This design was run with a modified .lib file in place of the original IHP SG13G2 PDK's. Gate delays, capacitances and power were changed (see the excerpt below), so these are not the results of the original IHP SG13G2. The PDK's .lef, .gds and wire RC files are unchanged.

### src/rtl/pe_tile_scheduler.sv
// ---------------------------------------------------------------------------
// pe_tile_scheduler
//
// Sequences the 8x8 PE array through a multi-tile job. One job descriptor
// (tile count, compute depth) is accepted in IDLE. Each tile then runs four
// steps in order: operand load, compute beats, pipeline drain and result
// writeback. A one-cycle done pulse follows the last tile.
//
// Parameters:
//   TILE_W        width of tile count / tile index
//   K_W           width of the compute-depth field
//   DRAIN_CYCLES  idle cycles between the last beat and the writeback (1..15)
//
// Ports:
//   clk, rst_n                    clock, asynchronous active-low reset
//   job_valid / job_ready         job descriptor handshake
//   job_num_tiles, job_k_depth    descriptor; sampled only at acceptance
//   abort                         synchronous cancel (ignored in IDLE)
//   ld_req / ld_ack / ld_tile_idx operand load request to the buffer controller
//   pe_valid / pe_ready           compute beat handshake with the PE array
//   wb_req / wb_ack / wb_tile_idx result writeback request
//   busy                          high in every state except IDLE
//   done                          one-cycle pulse at job completion
//
// Optional feature (macro PE_SCHED_PERF_EN):
//   perf_busy_cycles   cycles with busy=1 since the last job acceptance
//   perf_stall_cycles  COMPUTE cycles with pe_ready=0 since the last acceptance
//   Both saturate at 0xFFFFFFFF.
// ---------------------------------------------------------------------------
module pe_tile_scheduler #(
   parameter int TILE_W       = 8,
   parameter int K_W          = 8,
   parameter int DRAIN_CYCLES = 4
) (
   input  logic              clk,
   input  logic              rst_n,
   input  logic              job_valid,
   output logic              job_ready,
   input  logic [TILE_W-1:0] job_num_tiles,
   input  logic [K_W-1:0]    job_k_depth,
   input  logic              abort,
   output logic              ld_req,
   input  logic              ld_ack,
   output logic [TILE_W-1:0] ld_tile_idx,
   output logic              pe_valid,
   input  logic              pe_ready,
   output logic              wb_req,
   input  logic              wb_ack,
   output logic [TILE_W-1:0] wb_tile_idx,
   output logic              busy,
   output logic              done
`ifdef PE_SCHED_PERF_EN
   ,
   output logic [31:0]       perf_busy_cycles,
   output logic [31:0]       perf_stall_cycles
`endif
);

   typedef enum logic [2:0] {
      S_IDLE,
      S_LOAD,
      S_COMPUTE,
      S_DRAIN,
      S_WB,
      S_FIN
   } state_t;

   localparam logic [3:0]        DRAIN_INIT = 4'(DRAIN_CYCLES);
   localparam logic [TILE_W-1:0] TILE_ONE   = {{(TILE_W-1){1'b0}}, 1'b1};
   localparam logic [K_W:0]      BEAT_ONE   = {{K_W{1'b0}}, 1'b1};

   state_t            state;
   state_t            next_state;
   logic              job_ready_q;
   logic [TILE_W-1:0] num_tiles;
   logic [K_W-1:0]    k_eff;
   logic [TILE_W-1:0] tile_idx;
   logic [K_W:0]      beat_cnt;
   logic [3:0]        drain_cnt;

   logic              accept;
   logic              abort_hit;
   logic              beat;
   logic              last_beat;
   logic              last_tile;
   logic [K_W:0]      beat_cnt_inc;
   logic [K_W-1:0]    k_depth_eff;

   // job_ready is a flop (not a state decode) so it reads 0 while reset is
   // asserted and rises on the first edge after release.
   assign accept       = (state == S_IDLE) && job_ready_q && job_valid;
   assign abort_hit    = abort && (state != S_IDLE);
   assign beat         = (state == S_COMPUTE) && pe_ready;
   assign beat_cnt_inc = beat_cnt + BEAT_ONE;
   assign last_beat    = beat && (beat_cnt_inc == {1'b0, k_eff});
   assign last_tile    = (tile_idx == (num_tiles - TILE_ONE));
   assign k_depth_eff  = (job_k_depth == '0) ? {{(K_W-1){1'b0}}, 1'b1} : job_k_depth;

   // -----------------------------------------------------------------------
   // State register
   // -----------------------------------------------------------------------
   always_ff @(posedge clk or negedge rst_n) begin
      if (!rst_n) begin
         state       <= S_IDLE;
         job_ready_q <= 1'b0;
      end else begin
         // NOTE: sequential state uses non-blocking assignments so every flop
         // samples the pre-edge values, independent of statement order.
         state       <= next_state;
         job_ready_q <= (next_state == S_IDLE);
      end
   end

   // -----------------------------------------------------------------------
   // Next-state logic
   // -----------------------------------------------------------------------
   always_comb begin
      // NOTE: default assigned first so no path leaves next_state unassigned,
      // which would otherwise infer a latch.
      next_state = state;
      case (state)
         S_IDLE:    if (accept)
                       next_state = (job_num_tiles == '0) ? S_FIN : S_LOAD;
         S_LOAD:    if (ld_ack)            next_state = S_COMPUTE;
         S_COMPUTE: if (last_beat)         next_state = S_DRAIN;
         S_DRAIN:   if (drain_cnt == 4'd1) next_state = S_WB;
         S_WB:      if (wb_ack)            next_state = last_tile ? S_FIN : S_LOAD;
         S_FIN:                            next_state = S_IDLE;
         default:                          next_state = S_IDLE;
      endcase
      // Abort overrides everything outside IDLE; in IDLE it has no effect.
      if (abort_hit) next_state = S_IDLE;
   end

   // -----------------------------------------------------------------------
   // Job descriptor and counters
   // -----------------------------------------------------------------------
   always_ff @(posedge clk or negedge rst_n) begin
      if (!rst_n) begin
         num_tiles <= '0;
         k_eff     <= '0;
         tile_idx  <= '0;
         beat_cnt  <= '0;
         drain_cnt <= '0;
      end else if (!abort_hit) begin
         case (state)
            S_IDLE: begin
               if (accept) begin
                  num_tiles <= job_num_tiles;
                  k_eff     <= k_depth_eff;
                  tile_idx  <= '0;
               end
            end
            S_LOAD: begin
               if (ld_ack) beat_cnt <= '0;
            end
            S_COMPUTE: begin
               if (beat) beat_cnt <= beat_cnt_inc;
               if (last_beat) drain_cnt <= DRAIN_INIT;
            end
            S_DRAIN: begin
               drain_cnt <= drain_cnt - 4'd1;
            end
            S_WB: begin
               if (wb_ack && !last_tile) tile_idx <= tile_idx + TILE_ONE;
            end
            default: ;
         endcase
      end
   end

   // -----------------------------------------------------------------------
   // Outputs, decoded from registered state only
   // -----------------------------------------------------------------------
   always_comb begin
      ld_req      = 1'b0;
      pe_valid    = 1'b0;
      wb_req      = 1'b0;
      done        = 1'b0;
      ld_tile_idx = '0;
      wb_tile_idx = '0;
      case (state)
         S_LOAD: begin
            ld_req      = 1'b1;
            ld_tile_idx = tile_idx;
         end
         S_COMPUTE: pe_valid = 1'b1;
         S_WB: begin
            wb_req      = 1'b1;
            wb_tile_idx = tile_idx;
         end
         S_FIN:     done = 1'b1;
         default: ;
      endcase
   end

   assign busy      = (state != S_IDLE);
   assign job_ready = job_ready_q;

`ifdef PE_SCHED_PERF_EN
   // -----------------------------------------------------------------------
   // Performance counters: cleared on acceptance, saturating
   // -----------------------------------------------------------------------
   always_ff @(posedge clk or negedge rst_n) begin
      if (!rst_n) begin
         perf_busy_cycles  <= '0;
         perf_stall_cycles <= '0;
      end else if (accept) begin
         perf_busy_cycles  <= '0;
         perf_stall_cycles <= '0;
      end else begin
         if (busy && (perf_busy_cycles != '1))
            perf_busy_cycles <= perf_busy_cycles + 32'd1;
         if ((state == S_COMPUTE) && !pe_ready && (perf_stall_cycles != '1))
            perf_stall_cycles <= perf_stall_cycles + 32'd1;
      end
   end
`endif

endmodule

### config.mk
export PLATFORM = ihp-sg13g2
export DESIGN_NAME = pe_tile_scheduler
export DESIGN_NICKNAME = d
export VERILOG_FILES = /design/src/rtl/pe_tile_scheduler.sv
export SDC_FILE = /design/constraint.sdc
export NUM_CORES = 1
export LEC_CHECK = 0
export BUFFER_PORTS_ARGS = -buffer_cell sg13g2_buf_4
export CORE_MARGIN = 20
export CORE_UTILIZATION = 40
export CTS_CLUSTER_DIAMETER = 100
export DETAILED_ROUTE_END_ITERATION = 12
export HOLD_SLACK_MARGIN = 0.15
export LIB_FILES = /design/modified/sg13g2_stdcell_typ_1p20V_25C.lib
export MAX_ROUTING_LAYER = Metal4
export PLACE_DENSITY = 0.58
export SLEW_MARGIN = 30
export SYNTH_ARGS = -nofsm -noshare
export SYNTH_HDL_FRONTEND = slang
export SYNTH_SLANG_ARGS = --single-unit
### constraint.sdc
create_clock -name clk -period 4.1 [get_ports clk]
set_input_delay 0.82 -clock clk [delete_from_list [all_inputs] [get_ports clk]]
set_output_delay 0.82 -clock clk [all_outputs]
set_load 0.03 [all_outputs]
### ihp-sg13g2_excerpts/config.mk
# Some lines of ihp-sg13g2/config.mk
# A value set with ?= is a default, which the design's own settings replace.
export DONT_USE_CELLS += \
sg13g2_lgcp_1 \
sg13g2_sighold \
sg13g2_slgcp_1 \
sg13g2_dfrbp_2
export CORE_MARGIN ?= 17.5
export PLACE_DENSITY ?= 0.65
export MIN_ROUTING_LAYER    ?= Metal2
export MAX_ROUTING_LAYER    ?= Metal5
### ihp-sg13g2_excerpts/tech.lef
# Some lines of ihp-sg13g2/lef/sg13g2_tech.lef
LAYER Metal2
  TYPE ROUTING ;
  DIRECTION VERTICAL ;
  PITCH 0.48 ;
  WIDTH 0.20 ;
END Metal2
LAYER Metal3
  TYPE ROUTING ;
  DIRECTION HORIZONTAL ;
  PITCH 0.42 ;
  WIDTH 0.20 ;
END Metal3
LAYER Metal4
  TYPE ROUTING ;
  DIRECTION VERTICAL ;
  PITCH 0.48 ;
  WIDTH 0.20 ;
END Metal4
LAYER Metal5
  TYPE ROUTING ;
  DIRECTION HORIZONTAL ;
  PITCH 0.42 ;
  WIDTH 0.20 ;
END Metal5
# Some lines of ihp-sg13g2/lef/sg13g2_stdcell.lef
SITE CoreSite
  CLASS CORE ;
  SIZE 0.48 BY 3.78 ;
END CoreSite
### ihp-sg13g2_excerpts/setRC.tcl
# Some lines of ihp-sg13g2/setRC.tcl
# kohm/um and pF/um, for estimates until the routed wires are extracted.
set_layer_rc -layer Metal2 -resistance 2.53519E-03 -capacitance 1.69121E-04
set_layer_rc -layer Metal3 -resistance 1.54329E-03 -capacitance 1.82832E-04
set_layer_rc -layer Metal4 -resistance 6.31424E-04 -capacitance 1.66454E-04
set_layer_rc -layer Metal5 -resistance 6.84051E-04 -capacitance 8.57431E-05
set_wire_rc -signal -resistance 2.07259E-03 -capacitance 1.73072E-04
set_wire_rc -clock -resistance 2.48603E-03 -capacitance 1.44812E-04
### ihp-sg13g2_excerpts/modified/cells.lib
/* modified .lib (not the original values) */
/* Excerpt of the modified library that the flow read. It holds, for a selection of cell families,
   the type with the most total area after synthesis (run 1). It also covers part of the worst setup
   path after synthesis (run 1). Some of that path's arcs have their delay table, with only the
   index points near the path's slews and loads. Of an arc's conditions, only those that set its
   delay on the path are kept. The other tables are samples, cut to their first index points. Other
   cells, attributes and tables are omitted. */
/* /design/modified/sg13g2_stdcell_typ_1p20V_25C.lib (modified) */
library (sg13g2_stdcell_typ_1p20V_25C) {
  delay_model : table_lookup;
  capacitive_load_unit (1,pf);
  leakage_power_unit : "1pW";
  time_unit : "1ns";
  voltage_unit : "1V";
  nom_voltage : 1.2;
  power_lut_template (POWER_7x7ds1) {
    variable_1 : input_transition_time;
    variable_2 : total_output_net_capacitance;
  }
  lu_table_template (TIMING_DELAY_7x7ds1) {
    variable_1 : input_net_transition;
    variable_2 : total_output_net_capacitance;
  }
  power_lut_template (passive_POWER_7x1ds1) {
    variable_1 : input_transition_time;
  }
  cell (sg13g2_a21oi_1) {
    area : 9.072;
    cell_leakage_power : 80.1339;
    pin (Y) {
      direction : "output";
      function : "!((A1*A2)+B1)";
    }
    pin (A1) {
      direction : "input";
      capacitance : 0.00286322;
    }
    pin (A2) {
      direction : "input";
      capacitance : 0.00289702;
    }
    pin (B1) {
      direction : "input";
      capacitance : 0.00273438;
    }
  }
  cell (sg13g2_a221oi_1) {
    area : 14.5152;
    pin (Y) {
      direction : "output";
      function : "!((A1*A2)+(B1*B2)+C1)";
      timing () {
        related_pin : "A2";
        timing_sense : negative_unate;
        timing_type : combinational;
        when : "(A1 * B1 * !B2 * !C1)";
        cell_rise (TIMING_DELAY_7x7ds1) {
          index_1 ("0.0186, 0.0966, 0.174");
          index_2 ("0.001, 0.0234");
          values ( \
            "0.174373, 0.46787", \
            "0.218865, 0.51421", \
            "0.249091, 0.548636" \
          );
        }
      }
    }
    pin (A1) {
      direction : "input";
      capacitance : 0.00281822;
    }
    pin (A2) {
      direction : "input";
      capacitance : 0.00285235;
    }
    pin (B1) {
      direction : "input";
      capacitance : 0.0027783;
    }
    pin (B2) {
      direction : "input";
      capacitance : 0.00286956;
    }
    pin (C1) {
      direction : "input";
      capacitance : 0.0027131;
    }
  }
  cell (sg13g2_and2_1) {
    area : 9.072;
    cell_leakage_power : 60.5484;
    pin (X) {
      direction : "output";
      function : "(A*B)";
      timing () {
        related_pin : "A";
        timing_sense : positive_unate;
        timing_type : combinational;
        cell_rise (TIMING_DELAY_7x7ds1) {
          index_1 ("0.0186, 0.0966");
          index_2 ("0.001, 0.0234, 0.039");
          values ( \
            "0.0669605, 0.136433, 0.180573", \
            "0.0994721, 0.169927, 0.213991" \
          );
        }
      }
      internal_power () {
        related_pin : "B";
        rise_power (POWER_7x7ds1) {
          index_1 ("0.0186, 0.0966");
          index_2 ("0.001, 0.0234");
          values ( \
            "0.0109659, 0.0115307", \
            "0.0106199, 0.0111255" \
          );
        }
      }
    }
    pin (A) {
      direction : "input";
      capacitance : 0.0029748;
    }
    pin (B) {
      direction : "input";
      capacitance : 0.00296726;
    }
  }
  cell (sg13g2_buf_1) {
    area : 7.2576;
    cell_leakage_power : 49.6426;
    pin (X) {
      direction : "output";
      function : "A";
      timing () {
        related_pin : "A";
        timing_sense : positive_unate;
        timing_type : combinational;
        cell_rise (TIMING_DELAY_7x7ds1) {
          index_1 ("0.0186, 0.0966, 0.174");
          index_2 ("0.001, 0.0234");
          values ( \
            "0.05318, 0.123387", \
            "0.0887825, 0.159674", \
            "0.111053, 0.182734" \
          );
        }
      }
    }
    pin (A) {
      direction : "input";
      capacitance : 0.00289714;
    }
  }
  cell (sg13g2_dfrbpq_1) {
    area : 48.9888;
    cell_leakage_power : 280.784;
    pin (Q) {
      direction : "output";
      function : "IQ";
      timing () {
        related_pin : "CLK";
        timing_sense : non_unate;
        timing_type : rising_edge;
        cell_fall (TIMING_DELAY_7x7ds1) {
          index_1 ("0.0186, 0.0966");
          index_2 ("0.001, 0.0234, 0.039");
          values ( \
            "0.248399, 0.33668, 0.392407", \
            "0.308949, 0.397433, 0.453381" \
          );
        }
      }
    }
    pin (CLK) {
      direction : "input";
      capacitance : 0.00376676;
      internal_power () {
        rise_power (passive_POWER_7x1ds1) {
          index_1 ("0.0186, 0.0966, 0.174");
          values ( \
            "0.0113782, 0.0109803, 0.0110075" \
          );
        }
      }
    }
    pin (D) {
      direction : "input";
      capacitance : 0.00193068;
    }
    pin (RESET_B) {
      direction : "input";
      capacitance : 0.00691786;
    }
    ff (IQ,IQN) {
      clear : "RESET_B'";
      clocked_on : "CLK";
      next_state : "D";
    }
  }
  cell (sg13g2_inv_1) {
    area : 5.4432;
    cell_leakage_power : 52.2927;
    pin (Y) {
      direction : "output";
      function : "!(A)";
      timing () {
        related_pin : "A";
        timing_sense : negative_unate;
        timing_type : combinational;
        cell_rise (TIMING_DELAY_7x7ds1) {
          index_1 ("0.0186, 0.0966, 0.174");
          index_2 ("0.001, 0.0234, 0.039");
          values ( \
            "0.0187139, 0.0772562, 0.116605", \
            "0.0362484, 0.115915, 0.156831", \
            "0.045008, 0.146537, 0.192226" \
          );
        }
      }
    }
    pin (A) {
      direction : "input";
      capacitance : 0.00324022;
    }
  }
  cell (sg13g2_mux2_1) {
    area : 18.144;
    cell_leakage_power : 155.194;
    pin (X) {
      direction : "output";
      function : "(!S*A0)+(S*A1)";
      timing () {
        related_pin : "S";
        timing_sense : negative_unate;
        timing_type : combinational;
        when : "(A0 * !A1)";
        cell_fall (TIMING_DELAY_7x7ds1) {
          index_1 ("0.0186, 0.0966, 0.174");
          index_2 ("0.001, 0.0234");
          values ( \
            "0.235632, 0.347963", \
            "0.292386, 0.404595", \
            "0.328552, 0.44056" \
          );
        }
      }
      internal_power () {
        related_pin : "S";
        rise_power (POWER_7x7ds1) {
          index_1 ("0.0186, 0.0966");
          index_2 ("0.001, 0.0234");
          values ( \
            "0.012889, 0.0134295", \
            "0.0127593, 0.0132724" \
          );
        }
      }
    }
    pin (A0) {
      direction : "input";
      capacitance : 0.00316983;
    }
    pin (A1) {
      direction : "input";
      capacitance : 0.00328846;
    }
    pin (S) {
      direction : "input";
      capacitance : 0.00575735;
    }
  }
  cell (sg13g2_nand2_1) {
    area : 7.2576;
    cell_leakage_power : 71.4961;
    pin (Y) {
      direction : "output";
      function : "!(A*B)";
    }
    pin (A) {
      direction : "input";
      capacitance : 0.00291479;
    }
    pin (B) {
      direction : "input";
      capacitance : 0.0030079;
    }
  }
  cell (sg13g2_nand4_1) {
    area : 10.8864;
    pin (Y) {
      direction : "output";
      function : "!(A*B*C*D)";
      timing () {
        related_pin : "D";
        timing_sense : negative_unate;
        timing_type : combinational;
        cell_rise (TIMING_DELAY_7x7ds1) {
          index_1 ("0.0966, 0.174, 0.3294");
          index_2 ("0.001, 0.0234");
          values ( \
            "0.0804184, 0.171309", \
            "0.104192, 0.214683", \
            "0.136456, 0.283802" \
          );
        }
      }
    }
    pin (A) {
      direction : "input";
      capacitance : 0.00289974;
    }
    pin (B) {
      direction : "input";
      capacitance : 0.00304044;
    }
    pin (C) {
      direction : "input";
      capacitance : 0.00305936;
    }
    pin (D) {
      direction : "input";
      capacitance : 0.00302933;
    }
  }
  cell (sg13g2_nor2_1) {
    area : 7.2576;
    cell_leakage_power : 56.388;
    pin (Y) {
      direction : "output";
      function : "!(A+B)";
    }
    pin (A) {
      direction : "input";
      capacitance : 0.00440899;
    }
    pin (B) {
      direction : "input";
      capacitance : 0.00423264;
    }
  }
  cell (sg13g2_nor3_2) {
    area : 16.3296;
    pin (Y) {
      direction : "output";
      function : "!(A+B+C)";
      timing () {
        related_pin : "C";
        timing_sense : negative_unate;
        timing_type : combinational;
        cell_rise (TIMING_DELAY_7x7ds1) {
          index_1 ("0.0966, 0.174");
          index_2 ("0.001, 0.0468, 0.078");
          values ( \
            "0.0994242, 0.40446, 0.601728", \
            "0.119821, 0.448231, 0.645418" \
          );
        }
      }
    }
    pin (A) {
      direction : "input";
      capacitance : 0.00835155;
    }
    pin (B) {
      direction : "input";
      capacitance : 0.00834011;
    }
    pin (C) {
      direction : "input";
      capacitance : 0.00807918;
    }
  }
  cell (sg13g2_o21ai_1) {
    area : 9.072;
    cell_leakage_power : 82.316;
    pin (Y) {
      direction : "output";
      function : "!((A1+A2)*B1)";
      timing () {
        related_pin : "A1";
        timing_sense : negative_unate;
        timing_type : combinational;
        cell_rise (TIMING_DELAY_7x7ds1) {
          index_1 ("0.0186, 0.0966");
          index_2 ("0.001, 0.0234");
          values ( \
            "0.0768677, 0.257171", \
            "0.109651, 0.294437" \
          );
        }
      }
    }
    pin (A1) {
      direction : "input";
      capacitance : 0.00360756;
    }
    pin (A2) {
      direction : "input";
      capacitance : 0.00357444;
    }
    pin (B1) {
      direction : "input";
      capacitance : 0.0034343;
    }
  }
  cell (sg13g2_or2_1) {
    area : 9.072;
    cell_leakage_power : 57.4475;
    pin (X) {
      direction : "output";
      function : "(A+B)";
    }
    pin (A) {
      direction : "input";
      capacitance : 0.0025675;
    }
    pin (B) {
      direction : "input";
      capacitance : 0.002389;
    }
  }
  cell (sg13g2_or4_2) {
    area : 16.3296;
    pin (X) {
      direction : "output";
      function : "(A+B+C+D)";
      timing () {
        related_pin : "A";
        timing_sense : positive_unate;
        timing_type : combinational;
        cell_fall (TIMING_DELAY_7x7ds1) {
          index_1 ("0.0186, 0.0966, 0.174, 0.3294");
          index_2 ("0.001, 0.0468");
          values ( \
            "0.333654, 0.485329", \
            "0.37135, 0.522752", \
            "0.399459, 0.551341", \
            "0.44389, 0.597931" \
          );
        }
      }
    }
    pin (A) {
      direction : "input";
      capacitance : 0.00267064;
    }
    pin (B) {
      direction : "input";
      capacitance : 0.00259494;
    }
    pin (C) {
      direction : "input";
      capacitance : 0.00256204;
    }
    pin (D) {
      direction : "input";
      capacitance : 0.00247318;
    }
  }
  cell (sg13g2_xor2_1) {
    area : 14.5152;
    cell_leakage_power : 158.943;
    pin (X) {
      direction : "output";
      function : "(A^B)";
      timing () {
        related_pin : "A";
        timing_sense : non_unate;
        timing_type : combinational;
        cell_rise (TIMING_DELAY_7x7ds1) {
          index_1 ("0.0186, 0.0966");
          index_2 ("0.001, 0.0234, 0.039");
          values ( \
            "0.0798676, 0.259307, 0.382205", \
            "0.118782, 0.304323, 0.427621" \
          );
        }
      }
    }
    pin (A) {
      direction : "input";
      capacitance : 0.0063198;
    }
    pin (B) {
      direction : "input";
      capacitance : 0.00564917;
    }
  }
}
The following results are with the modified .lib, not the original.
Cells and area after synthesis (run 1), for the excerpt's cell types
- instances and area (library cell ; number ; area (um^2)):
    dfrbpq_1 ; 41 ; 2008.5
    mux2_1 ; 29 ; 526.2
    and2_1 ; 27 ; 244.9
    o21ai_1 ; 27 ; 244.9
    nor2_1 ; 26 ; 188.7
    a21oi_1 ; 17 ; 154.2
    nand2_1 ; 18 ; 130.6
    xor2_1 ; 8 ; 116.1
    inv_1 ; 14 ; 76.2
    buf_1 ; 7 ; 50.8
    nand4_1 ; 3 ; 32.7
    or2_1 ; 3 ; 27.2
    nor3_2 ; 1 ; 16.3
    or4_2 ; 1 ; 16.3
    a221oi_1 ; 1 ; 14.5
    types not in the excerpt (15) ; 67 ; 758.3
    total ; 290 ; 4606.6

Cell delays on the worst setup path before layout (run 1)
Ideal clock, no wire load.
- path type: reg-to-reg
- clock arrival at the launching flip-flop: 0.0000 ns
- arcs (library cell ; timing arc ; transitions ; input slew (ns) ; output load (pF) ; cell delay (ns) ; arrival at the output (ns)):
    dfrbpq_1 ; CLK -> Q ; rise -> fall ; 0.0000 ; 0.0216 ; 0.3150 ; 0.3150
    or4_2 ; A -> X ; fall -> fall ; 0.1183 ; 0.0207 ; 0.4444 ; 0.7594
    nor3_2 ; C -> Y ; fall -> rise ; 0.1184 ; 0.0116 ; 0.1774 ; 0.9368
    mux2_1 ; S -> X ; rise -> fall ; 0.1732 ; 0.0028 ; 0.3372 ; 1.2740
    a221oi_1 ; A2 -> Y ; fall -> rise ; 0.0613 ; 0.0115 ; 0.3370 ; 1.6110
    a21oi_2 ; A2 -> Y ; rise -> fall ; 0.3110 ; 0.0277 ; 0.2844 ; 1.8954
    nand4_1 ; D -> Y ; fall -> rise ; 0.1938 ; 0.0058 ; 0.1330 ; 2.0284
    mux2_1 ; S -> X ; rise -> fall ; 0.0961 ; 0.0019 ; 0.2967 ; 2.3252
- arrival: 2.3252 ns
- data required time: 3.8889 ns
- slack: 1.5637 ns

The following results are with the modified .lib, not the original.
==> run summary, run 1 <==
DIE
----------------------------------------------------------------------------------------------------
Die Span Y                                                                                    147 um
Cell Rows                                                                                         27
Overall die area                                                                         21700 sq um
I/O pin count                                                                                     45
Inserted tap cell count                                                                            0
Starting density of the core                                                                   42.2%
Die outline width                                                                             147 um
Core outline area                                                                        10900 sq um

CTS
----------------------------------------------------------------------------------------------------
CTS root buf                                                                            sg13g2_buf_4
Clock Path Buffers                                                                                 2
Clock sink count                                                                                  41
Cells resized by post-CTS repair                                                                   0
Post-CTS setup buffer count                                                                        0
Cts bufs inserted                                                                                  9
Clock-pin slew reported for the worst setup and hold paths after clock tree synthesis        0.06 ns
Post-CTS Hold Fix Bufs                                                                             0
Number of H-tree levels                                                                            3
Clock latency of the later-clocked register in the worst-skew pair                           0.27 ns
TritonCTS clock tree                                                                            done

DRT
----------------------------------------------------------------------------------------------------
Amount of wire on Metal3 after detailed routing                                              4190 um
WL Metal2                                                                                    4450 um
Post-detailed-route via-to-cell ratio                                                           5.93
Highest Signal Layer                                                                          Metal4
Drt first-iter violations                                                                         59
Routed vias                                                                                     2142
Final WL                                                                                     8740 um
Wirelength per Cell                                                                          24.2 um
DRC violation count after routing                                                                  0
Routed Metal4 length                                                                           99 um
First-pass detailed-route iteration total                                                          4
Count of nets left with antenna violations after detail routing                                    0

FINAL LAYOUT
----------------------------------------------------------------------------------------------------
Area taken by flip-flops and latches                                                      2010 sq um
Fraction of layout instances using a drive strength above 1                                    18.3%
Multi-input logic area                                                                    2450 sq um
Final antenna diode count                                                                          0
Final std cell area, no fill                                                              5500 sq um
End-of-flow core utilization                                                                   50.4%
Number of nets in the final layout                                                               379
Fillcell total                                                                                   638
Layout-stage area growth over the synthesis result                                             19.5%

OUTCOME
----------------------------------------------------------------------------------------------------
Result of the run                                                                       complete, no violations

SYNTHESIS
----------------------------------------------------------------------------------------------------
Post-synth net total                                                                             313
Mean Syn Cell Area                                                                        15.9 sq um
Synthesized area                                                                          4610 sq um
Cell variety after synth                                                                          30
Proportion of synthesized chip area in sequential cells                                        43.6%
Count of warnings emitted by yosys                                                                 1
Synthesized flop and latch total                                                                  41
Top FF cell, synth                                                                      sg13g2_dfrbpq_1
Gate count after technology mapping                                                              290

GLOBAL ROUTE
----------------------------------------------------------------------------------------------------
Total grt overflow                                                                                 0
Wire length of the first global-routing pass                                                14000 um
Antenna violations before repair                                                                   0
All-layer global routing usage                                                                 8.06%
Largest net degree at the start of global routing                                                  9
Vias in the first global route                                                                  2224

RUN
----------------------------------------------------------------------------------------------------
Max-cap violations                                                                                 0

PLACEMENT
----------------------------------------------------------------------------------------------------
Post-detail-place hpwl                                                                       7060 um
Number of port buffers                                                                            44
Final weighted congestion in routability-driven placement                                      0.623
Placed cell area                                                                          5310 sq um

STA
----------------------------------------------------------------------------------------------------
RSZ-0062 raised after global routing                                                              no
Final period demand of the worst path                                                        2.83 ns
WHS                                                                                         0.525 ns
Largest clock skew in the final design                                                    0.00755 ns
Final period utilization                                                                       68.9%
Count of endpoints failing hold in the final timing report                                         0
Fmax achieved                                                                              0.354 GHz
Slew at the pin closest to its max-slew limit                                               0.476 ns
Setup TNS Final                                                                                 0 ns
Remaining max-slew budget at the tightest pin                                                  81.0%
Total of endpoints with negative setup slack in the final report                                   0
Number of pins exceeding their max-slew limit in the final report                                  0
Max-fanout violation count                                                                         0

POWER AND IR DROP
----------------------------------------------------------------------------------------------------
VDD IR-drop max                                                                            0.00252 V
Power per standard cell area                                                             272 nW/um^2
PnR Total Power                                                                              1.49 mW
Static power due to leakage                                                                   207 nW

WORST SETUP PATH
----------------------------------------------------------------------------------------------------
Type of element capturing the critical path                                                     flop
CP arrival                                                                                   2.90 ns
Critical path type                                                                           reg2reg
Required time of the critical path                                                           4.18 ns
Reg-to-reg setup timing slack                                                                1.27 ns
Worst-path fanout max                                                                              8
Kind of start point of the critical path                                                        flop

WORST HOLD PATH
----------------------------------------------------------------------------------------------------
Type of the worst min-delay path                                                             reg2reg

==> worst max-delay path: stages (launching register included) <==
cell             delay, ns
sg13g2_dfrbpq_1       0.40
sg13g2_or4_2          0.45
sg13g2_nor3_2         0.23
sg13g2_mux2_1         0.36
sg13g2_a221oi_1       0.41
sg13g2_a21oi_2        0.20
sg13g2_buf_1          0.19
sg13g2_nand4_1        0.11
sg13g2_mux2_1         0.30
==> layer usage <==
metal   vias to the layer above  GRT usage (%)
Metal3                       22           9.76
Metal1                     1181              -
Metal5                        -              -
Metal4                        0              0
Metal2                      939           13.9
==> cell type report <==
type	instances	area share, %
multi-input combinational	227	44.5
sequential	41	36.5
timing repair buffer	63	14.1
clock buffer	16	3.53
inverter	14	1.38
==> cells in the mapped netlist (all sizes together) (9+ instances only) <==
master  instances  share of area [%]
o21ai          27                5.3
inv            14                1.7
nor2           26                4.1
nand3          12                2.4
nor3            9                1.9
and2           27                5.3
nand2          18                2.8
a21oi          18                3.7
dfrbpq         41                 44
nor2b          10                2.0
mux2           31                 12
==> metrics by stage <==
step / setup WS, ns / instances
2_1_floorplan: 1.56 / 290
3_3_place_gp: 1.40 / 345
3_5_place_dp: 1.32 / 345
4_1_cts: 1.30 / 361
5_1_grt: 1.14 / 361
6_report: 1.27 / 361
==> worst paths after layout <==
check	endpoint	cells past startpoint	startpoint
max	tile_idx[7]	8	num_tiles[2]
min	drain_cnt[2]	2	drain_cnt[2]
max reg2reg	tile_idx[7]	8	num_tiles[2]
min reg2reg	drain_cnt[2]	2	drain_cnt[2]
max in group asynchronous	tile_idx[3]	4	rst_n
min in group asynchronous	tile_idx[6]	1	rst_n
==> sequential cells by signal (all words and copies together), names as in the netlist <==
signal / count
beat_cnt: 9
drain_cnt: 4
job_ready: 1
k_eff: 8
num_tiles: 8
state: 3
tile_idx: 8
==> cells in the final DEF, fill, tap and decap left out <==
cell type,synthesis,final
sg13g2_buf_4,0,53
sg13g2_dfrbpq_1,41,41
sg13g2_mux2_1,29,29
sg13g2_o21ai_1,27,27
sg13g2_and2_1,27,27
sg13g2_nor2_1,26,26
sg13g2_buf_1,7,19
sg13g2_nand2_1,18,18
sg13g2_a21oi_1,17,17
sg13g2_inv_1,14,14
sg13g2_nand3_1,12,12
sg13g2_nor2b_1,10,10
sg13g2_nor3_1,8,8
sg13g2_xor2_1,8,8
sg13g2_nor4_1,7,7
sg13g2_a21o_1,7,7
sg13g2_buf_2,0,7
sg13g2_xnor2_1,5,5
sg13g2_nand3b_1,4,4
sg13g2_a22oi_1,4,4
sg13g2_and3_1,3,3
sg13g2_nand4_1,3,3
sg13g2_or2_1,3,3
sg13g2_mux2_2,2,2
sg13g2_or4_2,1,1
sg13g2_or3_1,1,1
sg13g2_nor3_2,1,1
sg13g2_or2_2,1,1
sg13g2_a221oi_1,1,1
sg13g2_a21oi_2,1,1
sg13g2_and4_1,1,1
==> cells by family after synthesis <==
family                    count (synthesis)  synth area share (%)
muxes                                    31                  12.3
xor gates and xnor gates                 13                  4.10
buffers and inverters                    22                  3.27
and+or+nand+nor                         126                  24.6
AOI/OAI and AO/OA                        57                  12.2
DFF                                      41                  43.6
==> where the power goes <==
part / switching [mW] / internal (mW) / total, mW
clock network: 0.119 / 0.142 / 0.261
logic: 0.194 / 0.255 / 0.448
registers: 0.0766 / 0.709 / 0.785
total: 0.390 / 1.10 / 1.49
Note: power is estimated with default switching activity, not from simulation.
==> inputs of run 2 (changes only) <==
Settings changed: ABC_AREA set to 1.
Clock period 4.1 ns to 2.8 ns, I/O delays scaled along.
The following results are with the modified .lib, not the original.
==> run 2 against run 1 <==
  * Synthesized cell count rose by 34%
  * Utilization fell by 1.3 points
  * Non-clock buffer count fell by 5
  * Critical path type unchanged
  * Via count rose by 15%
  * Sequential power rose by 41%
  * Largest power group unchanged
  * Setup slack got worse by 0.73 ns
==> run summary, run 2 <==
OUTCOME
----------------------------------------------------------------------------------------------------
Result of the run                                                                       complete, no violations

FINAL LAYOUT
----------------------------------------------------------------------------------------------------
Most used cells in the layout excluding fill and tap cells                              135 x sg13g2_nand2_1, 80 x sg13g2_inv_1, 53 x sg13g2_buf_4
Final antenna diode count                                                                          0   unchanged
Final std cell area, no fill                                                              5640 sq um   +2.4%
Layout-stage area growth over the synthesis result                                             18.8%
Register bank with the most flops                                                           beat_cnt
Flip-flop count of the largest register, all copies and words added                                9   unchanged
Most common cell after layout, fill and taps aside                                      sg13g2_nand2_1
Number of nets in the final layout                                                               476   +26%
Fillcell total                                                                                   728   +14%
Fraction of layout instances using a drive strength above 1                                    14.8%   -3.4 points

SYNTHESIS
----------------------------------------------------------------------------------------------------
Cell taking the most area after synthesis                                               sg13g2_dfrbpq_1
Leading cell types by total area after synthesis                                        sg13g2_dfrbpq_1 42%, sg13g2_nand2_1 21%, sg13g2_inv_1 9.2%, sg13g2_nand3_1 7.1%, sg13g2_o21ai_1 5.0%
Gate count after technology mapping                                                              390   +34%
Cell variety after synth                                                                          20   -33%
Post-synth net total                                                                             413   +32%
Proportion of synthesized chip area in sequential cells                                        42.3%   -1.3 points
Top FF cell, synth                                                                      sg13g2_dfrbpq_1
Mean Syn Cell Area                                                                        12.2 sq um   -23%
Top cell type's share of synthesized area                                                      42.3%   -1.3 points
Count of warnings emitted by yosys                                                                 1   unchanged
Synthesized area                                                                          4740 sq um   +3.0%
Top cells by count, synth                                                               135 x sg13g2_nand2_1, 80 x sg13g2_inv_1, 41 x sg13g2_dfrbpq_1, 37 x sg13g2_nand3_1, 26 x sg13g2_o21ai_1
Most repeated cell in the gate-level netlist after synthesis                            sg13g2_nand2_1
Synthesized flop and latch total                                                                  41   unchanged

CTS
----------------------------------------------------------------------------------------------------
Cells resized by post-CTS repair                                                                   0   unchanged
Clock Path Buffers                                                                                 2   unchanged
TritonCTS clock tree                                                                            done
Cts bufs inserted                                                                                  9   unchanged
Number of H-tree levels                                                                            3   unchanged
Clock latency of the later-clocked register in the worst-skew pair                           0.26 ns   about the same
Post-CTS setup buffer count                                                                        0   unchanged
CTS root buf                                                                            sg13g2_buf_4
Clock sink count                                                                                  41   unchanged
Post-CTS Hold Fix Bufs                                                                             0   unchanged
Clock-pin slew reported for the worst setup and hold paths after clock tree synthesis        0.05 ns   about the same

DIE
----------------------------------------------------------------------------------------------------
Starting density of the core                                                                   41.3%   -0.84 points
Inserted tap cell count                                                                            0   unchanged
I/O pin count                                                                                     45   unchanged
Cell Rows                                                                                         28   +3.7%
Core outline area                                                                        11500 sq um   +5.1%
Die outline width                                                                             149 um   +1.1%
Die Span Y                                                                                    149 um   +1.1%
Overall die area                                                                         22200 sq um   +2.2%

GLOBAL ROUTE
----------------------------------------------------------------------------------------------------
Antenna violations before repair                                                                   0   unchanged
Wire length of the first global-routing pass                                                15400 um   +9.8%
Vias in the first global route                                                                  2629   +18%
All-layer global routing usage                                                                 8.58%   +0.51 points
Largest net degree at the start of global routing                                                  9   unchanged
Total grt overflow                                                                                 0   unchanged

STA
----------------------------------------------------------------------------------------------------
Total of endpoints with negative setup slack in the final report                                   0   unchanged
WHS                                                                                         0.479 ns   -0.0467 ns
Number of pins exceeding their max-slew limit in the final report                                  0   unchanged
Remaining max-slew budget at the tightest pin                                                  86.5%   +5.5 points
Slew at the pin closest to its max-slew limit                                               0.339 ns   -0.138 ns
Largest clock skew in the final design                                                    0.00364 ns   -0.00392 ns
Final period demand of the worst path                                                        2.25 ns   -0.574 ns
Max-fanout violation count                                                                         0   unchanged
Final period utilization                                                                       80.4%   +11 points
Fmax achieved                                                                              0.444 GHz   +26%
RSZ-0062 raised after global routing                                                              no
Setup TNS Final                                                                                 0 ns   unchanged
Count of endpoints failing hold in the final timing report                                         0   unchanged

DRT
----------------------------------------------------------------------------------------------------
Routed vias                                                                                     2471   +15%
Post-detailed-route via-to-cell ratio                                                           5.40   -9.1%
DRC violation count after routing                                                                  0   unchanged
Wirelength per Cell                                                                          20.4 um   -16%
First-pass detailed-route iteration total                                                          4   unchanged
WL Metal2                                                                                    4920 um   +11%
Drt first-iter violations                                                                         96   +63%
Routed Metal4 length                                                                          124 um   +25%
Count of nets left with antenna violations after detail routing                                    0   unchanged
Final WL                                                                                     9320 um   +6.7%
Amount of wire on Metal3 after detailed routing                                              4280 um   +2.2%

POWER AND IR DROP
----------------------------------------------------------------------------------------------------
VDD IR-drop max                                                                            0.00518 V   +110%
Static power due to leakage                                                                   222 nW   +6.9%
Power per standard cell area                                                             376 nW/um^2   +38%

WORST SETUP PATH
----------------------------------------------------------------------------------------------------
Reg-to-reg endpoint                                                                     drain_cnt[0]
Reg-to-reg setup timing slack                                                                0.55 ns   -0.73 ns
Kind of start point of the critical path                                                        flop
Critical path type                                                                           reg2reg
Reg2reg start                                                                            beat_cnt[0]
CP arrival                                                                                   2.33 ns   -0.57 ns
Type of element capturing the critical path                                                     flop
Required time of the critical path                                                           2.88 ns   -1.30 ns
Depth of the most critical reg-to-reg path                                                        13   +5
Worst-path fanout max                                                                              6   -2

PLACEMENT
----------------------------------------------------------------------------------------------------
Placed cell area                                                                          5440 sq um   +2.5%
Number of port buffers                                                                            44   unchanged
Post-detail-place hpwl                                                                       7710 um   +9.1%
Final weighted congestion in routability-driven placement                                      0.617   -0.84%

RUN
----------------------------------------------------------------------------------------------------
Max-cap violations                                                                                 0   unchanged

WORST HOLD PATH
----------------------------------------------------------------------------------------------------
Launch point of the worst hold path                                                         k_eff[1]
Worst Hold Path Cells                                                                              2   unchanged
Type of the worst min-delay path                                                             reg2reg
Hold endpoint                                                                               k_eff[1]

-- run 2: cell types whose count changed after synthesis, moves of 8 or more --
| cell | delta |
|---|---|
| sg13g2_nor2_1 | -19 |
| sg13g2_nor3_1 | -8 |
| sg13g2_nand3_1 | +25 |
| sg13g2_nor2b_1 | -10 |
| sg13g2_a21oi_1 | -15 |
| sg13g2_nand2b_1 | +14 |
| sg13g2_nand4_1 | +11 |
| sg13g2_inv_1 | +66 |
| sg13g2_nand2_1 | +117 |
| sg13g2_and2_1 | -26 |
| sg13g2_mux2_1 | -25 |
-- run 2: how the worst max path moves through the flow --
| stage | startpoint | to | slack [ns] | cells past startpoint |
|---|---|---|---|---|
| 6_report | beat_cnt[0] | drain_cnt[0] | 0.55 | 13 |
| 4_1_cts | beat_cnt[0] | drain_cnt[0] | 0.52 | 13 |
| 3_5_place_dp | beat_cnt[0] | drain_cnt[2] | 0.54 | 13 |
| 5_1_grt | beat_cnt[0] | drain_cnt[0] | 0.21 | 13 |
| 3_3_place_gp | beat_cnt[0] | drain_cnt[0] | 0.55 | 13 |
| 2_1_floorplan | state[0] | beat_cnt[8] | 0.85 | 10 |
-- run 2: cell type report --
| class | count | area, sq um | share of cell area [%] |
|---|---|---|---|
| Timing Repair Buffer | 58 | 740 | 13.1 |
| Sequential cell | 41 | 2010 | 35.6 |
| Multi-Input combinational cell | 261 | 2240 | 39.8 |
| Clock buffer | 16 | 194 | 3.44 |
| Inverter | 82 | 450 | 7.98 |
-- run 2: worst max-delay path: stages (launching register included) --
cell	delay, ns
sg13g2_dfrbpq_1	0.40
sg13g2_nand3_1	0.24
sg13g2_inv_2	0.07
sg13g2_nand4_1	0.26
sg13g2_inv_2	0.07
sg13g2_nand3_1	0.20
sg13g2_nand2_2	0.08
sg13g2_nand3_1	0.12
sg13g2_inv_1	0.04
sg13g2_nand3_1	0.15
sg13g2_nand2_2	0.09
sg13g2_nand3_1	0.19
sg13g2_nand2_1	0.08
sg13g2_nand2_1	0.07
-- run 2: kinds of logic after synthesis --
group | after synthesis | share of synthesized area [%]
AND/OR/NAND/NOR | 221 | 38.0
AO/OA/AOI/OAI | 31 | 6.20
flip-flops | 41 | 42.3
XOR/XNOR | 5 | 1.53
buffers and inverters | 88 | 10.4
multiplexers | 4 | 1.53
-- run 2: report_power, final --
| part | total [mW] | switching (mW) | internal [mW] |
|---|---|---|---|
| Sequential | 1.11 | 0.0790 | 1.03 |
| Clock | 0.373 | 0.166 | 0.207 |
| Combinational | 0.631 | 0.348 | 0.283 |
-- run 2: per-layer routing --
layer	global-route usage, %	share of wire [%]	vias up
Metal5	-	0	-
Metal4	0	1.3	0
Metal3	10.4	46	30
Metal2	14.7	53	1057
Metal1	-	-	1384
-- run 2: per-stage QoR --
stage	worst slack (ns)	utilization, %	power (mW)	cells
after CTS	0.520	49.1	2.13	458
after global placement	0.546	47.4	1.76	442
after detailed placement	0.540	47.4	1.76	442
after floorplan	0.852	-	1.57	390
after global routing	0.207	49.1	2.25	458
final	0.548	49.1	2.12	458
==> inputs of run 3 (changes only) <==
Settings changed: PLACE_DENSITY 0.58 to 0.6.
Clock period 2.8 ns to 2 ns, I/O delays scaled along.
The following results are with the modified .lib, not the original.
==> run 3 against run 2 <==
  * The flow now finishes with violations (setup timing)
  * Utilization rose by 2.5 points
  * Die area is the same
  * Routed wire length grew 0.86%
  * First-iteration DRC count rose by 3.1%
  * Final area rose by 5.1%
  * Via count increased by 3.4%
  * Combinational power is 52% higher
  * Cell count increased by 5.7%
  * Clock-buffer cell count unchanged
  * Global-route usage decreased by 0.28 points
  * Critical path depth is 1 higher
==> run summary, run 3 (same netlist as run 2, synthesis figures left out) <==
PLACEMENT
----------------------------------------------------------------------------------------------------
Placed cell area                                                                          5550 sq um   +1.9%
Number of port buffers                                                                            44   unchanged
Post-detail-place hpwl                                                                       7620 um   -1.1%
Final weighted congestion in routability-driven placement                                      0.622   +0.76%

FINAL LAYOUT
----------------------------------------------------------------------------------------------------
Register bank with the most flops                                                           beat_cnt
Fraction of layout instances using a drive strength above 1                                    20.2%   +5.4 points
Final std cell area, no fill                                                              5920 sq um   +5.1%
End-of-flow core utilization                                                                   51.6%   +2.5 points
Number of nets in the final layout                                                               502   +5.5%
Most common cell after layout, fill and taps aside                                      sg13g2_nand2_1
Final antenna diode count                                                                          0   unchanged
Most used cells in the layout excluding fill and tap cells                              120 x sg13g2_nand2_1, 78 x sg13g2_inv_1, 55 x sg13g2_buf_4
Layout-stage area growth over the synthesis result                                             24.9%
Flip-flop count of the largest register, all copies and words added                                9   unchanged
Fillcell total                                                                                   724   -0.55%

DIE
----------------------------------------------------------------------------------------------------
Core outline area                                                                        11500 sq um   unchanged
Die Span Y                                                                                    149 um   unchanged
I/O pin count                                                                                     45   unchanged
Cell Rows                                                                                         28   unchanged
Starting density of the core                                                                   41.3%   unchanged
Overall die area                                                                         22200 sq um   unchanged
Die outline width                                                                             149 um   unchanged
Inserted tap cell count                                                                            0   unchanged

CTS
----------------------------------------------------------------------------------------------------
Clock Path Buffers                                                                                 2   unchanged
Cts bufs inserted                                                                                  9   unchanged
Post-CTS Hold Fix Bufs                                                                             0   unchanged
Clock-pin slew reported for the worst setup and hold paths after clock tree synthesis        0.05 ns   about the same
CTS root buf                                                                            sg13g2_buf_4
Clock latency of the later-clocked register in the worst-skew pair                           0.27 ns   about the same
Number of H-tree levels                                                                            3   unchanged
Clock sink count                                                                                  41   unchanged
TritonCTS clock tree                                                                            done

STA
----------------------------------------------------------------------------------------------------
Fmax achieved                                                                              0.496 GHz   +12%
Count of endpoints failing hold in the final timing report                                         0   unchanged
Slew at the pin closest to its max-slew limit                                               0.303 ns   -0.0358 ns
Total of endpoints with negative setup slack in the final report                                   5   +5
RSZ-0062 raised after global routing                                                             yes
Worst Setup Slack, final                                                                  -0.0161 ns   -0.564 ns
Setup TNS Final                                                                           -0.0472 ns   -0.0472 ns
Max-fanout violation count                                                                         0   unchanged
Final period demand of the worst path                                                        2.02 ns   -0.236 ns
WHS                                                                                         0.348 ns   -0.130 ns
Final period utilization                                                                        101%   +20 points
Remaining max-slew budget at the tightest pin                                                  87.9%   +1.4 points
Largest clock skew in the final design                                                    0.00507 ns   +0.00143 ns
Number of pins exceeding their max-slew limit in the final report                                  0   unchanged

GLOBAL ROUTE
----------------------------------------------------------------------------------------------------
Total grt overflow                                                                                 0   unchanged
All-layer global routing usage                                                                 8.30%   -0.28 points
Antenna violations before repair                                                                   0   unchanged
Vias in the first global route                                                                  2622   -0.27%
Largest net degree at the start of global routing                                                  9   unchanged
Wire length of the first global-routing pass                                                15100 um   -2.1%

POWER AND IR DROP
----------------------------------------------------------------------------------------------------
Fraction of power consumed by the clock network                                                17.3%   -0.3 points
Internal power of the cells                                                                  2.18 mW   +43%
Sequential share of power                                                                      51.2%   -1.4 points
Power per standard cell area                                                             515 nW/um^2   +37%
Static power due to leakage                                                                   213 nW   -3.9%
PnR Total Power                                                                              3.05 mW   +44%
Combinational group share of total power                                                       31.5%   +1.7 points
Net load switching power                                                                    0.870 mW   +47%
VDD IR-drop max                                                                            0.00691 V   +34%
Sw frac                                                                                        28.5%   +0.53 points

DRT
----------------------------------------------------------------------------------------------------
Post-detailed-route via-to-cell ratio                                                           5.28   -2.2%
Wirelength per Cell                                                                          19.4 um   -4.6%
First-pass detailed-route iteration total                                                          4   unchanged
DRC violation count after routing                                                                  0   unchanged
Routed vias                                                                                     2554   +3.4%
Drt first-iter violations                                                                         99   +3.1%
Final WL                                                                                     9400 um   +0.86%
Count of nets left with antenna violations after detail routing                                    0   unchanged

WORST SETUP PATH
----------------------------------------------------------------------------------------------------
Worst-path fanout max                                                                              8   +2
Critical path type                                                                           reg2reg
Delay contributed by the slowest stage of the critical path                                  0.35 ns   -0.05 ns
Type of element capturing the critical path                                                     flop
Worst-path cell chain                                                                   nor2_2, nand4_1, inv_1, nand3_1, buf_1, inv_1, nand2b_1, nand2_1, nand4_1, nand2_1, nand2_2, nand2_2, nand2_2, nand2_2
Depth of the most critical reg-to-reg path                                                        14   +1
Critical-path cell with the highest stage delay                                         sg13g2_dfrbpq_2
Required time of the critical path                                                           2.07 ns   -0.81 ns
CP arrival                                                                                   2.09 ns   -0.24 ns
Worst path most repeated cell                                                           sg13g2_nand2_2
Kind of start point of the critical path                                                        flop

RUN
----------------------------------------------------------------------------------------------------
Max-cap violations                                                                                 0   unchanged

WORST HOLD PATH
----------------------------------------------------------------------------------------------------
Worst Hold Path Cells                                                                              3   +1
Type of the worst min-delay path                                                              in2reg

OUTCOME
----------------------------------------------------------------------------------------------------
Failing checks                                                                          setup timing
Result of the run                                                                       complete, but fails checks

run 3: worst max-delay path: cells and delay by family, from the launching register on:
kind / cells / cell delay [ns]
flops: 1 / 0.35
buf+inv: 3 / 0.21
simple gates: 11 / 1.25
run 3: power groups by stage:
| stage | registers [mW] | logic (mW) | clock network, mW |
|---|---|---|---|
| floorplan | 1.56 | 0.643 | 0 |
| global placement | 1.57 | 0.909 | 0 |
| detailed placement | 1.57 | 0.918 | 0 |
| CTS | 1.56 | 0.926 | 0.536 |
| global route | 1.58 | 1.07 | 0.565 |
| finish | 1.56 | 0.961 | 0.527 |
run 3: metal layers:
layer	track usage (%)	part of all wire (%)	wire (um)
Metal5	-	0	0
Metal4	0	0.91	86
Metal3	9.68	45	4240
Metal2	14.8	54	5080
run 3: layout make-up:
class                   count  area [sq um]  share of cell area [%]
inverters                  82           457                    7.72
clock buffers              16           194                    3.28
multi-input cells         261          2300                    38.9
flip-flops and latches     41          2020                    34.1
repair buffers             84           951                    16.0
run 3: timing repair:
item	CTS	global route
pin swaps	5	18
setup buffers	3	9
resized for setup	5	26
endpoints found under the setup margin	4	30
run 3: stage by stage:
step	worst slack (ns)	instances
after floorplan	0.0525	390
after global placement	0.0416	456
after detailed placement	-0.0411	456
after CTS	0.00316	475
after global routing	-0.214	484
final	-0.0161	484
run 3: final timing paths:
check	from	to	slack, ns
max in group asynchronous	rst_n	k_eff[6]	0.99
min in group asynchronous	rst_n	job_ready	0.43
setup reg to reg	num_tiles[0]	tile_idx[7]	-0.02
setup / recovery	num_tiles[0]	tile_idx[7]	-0.02
hold reg to reg	k_eff[1]	k_eff[1]	0.47
hold / removal	job_num_tiles[4]	num_tiles[4]	0.35
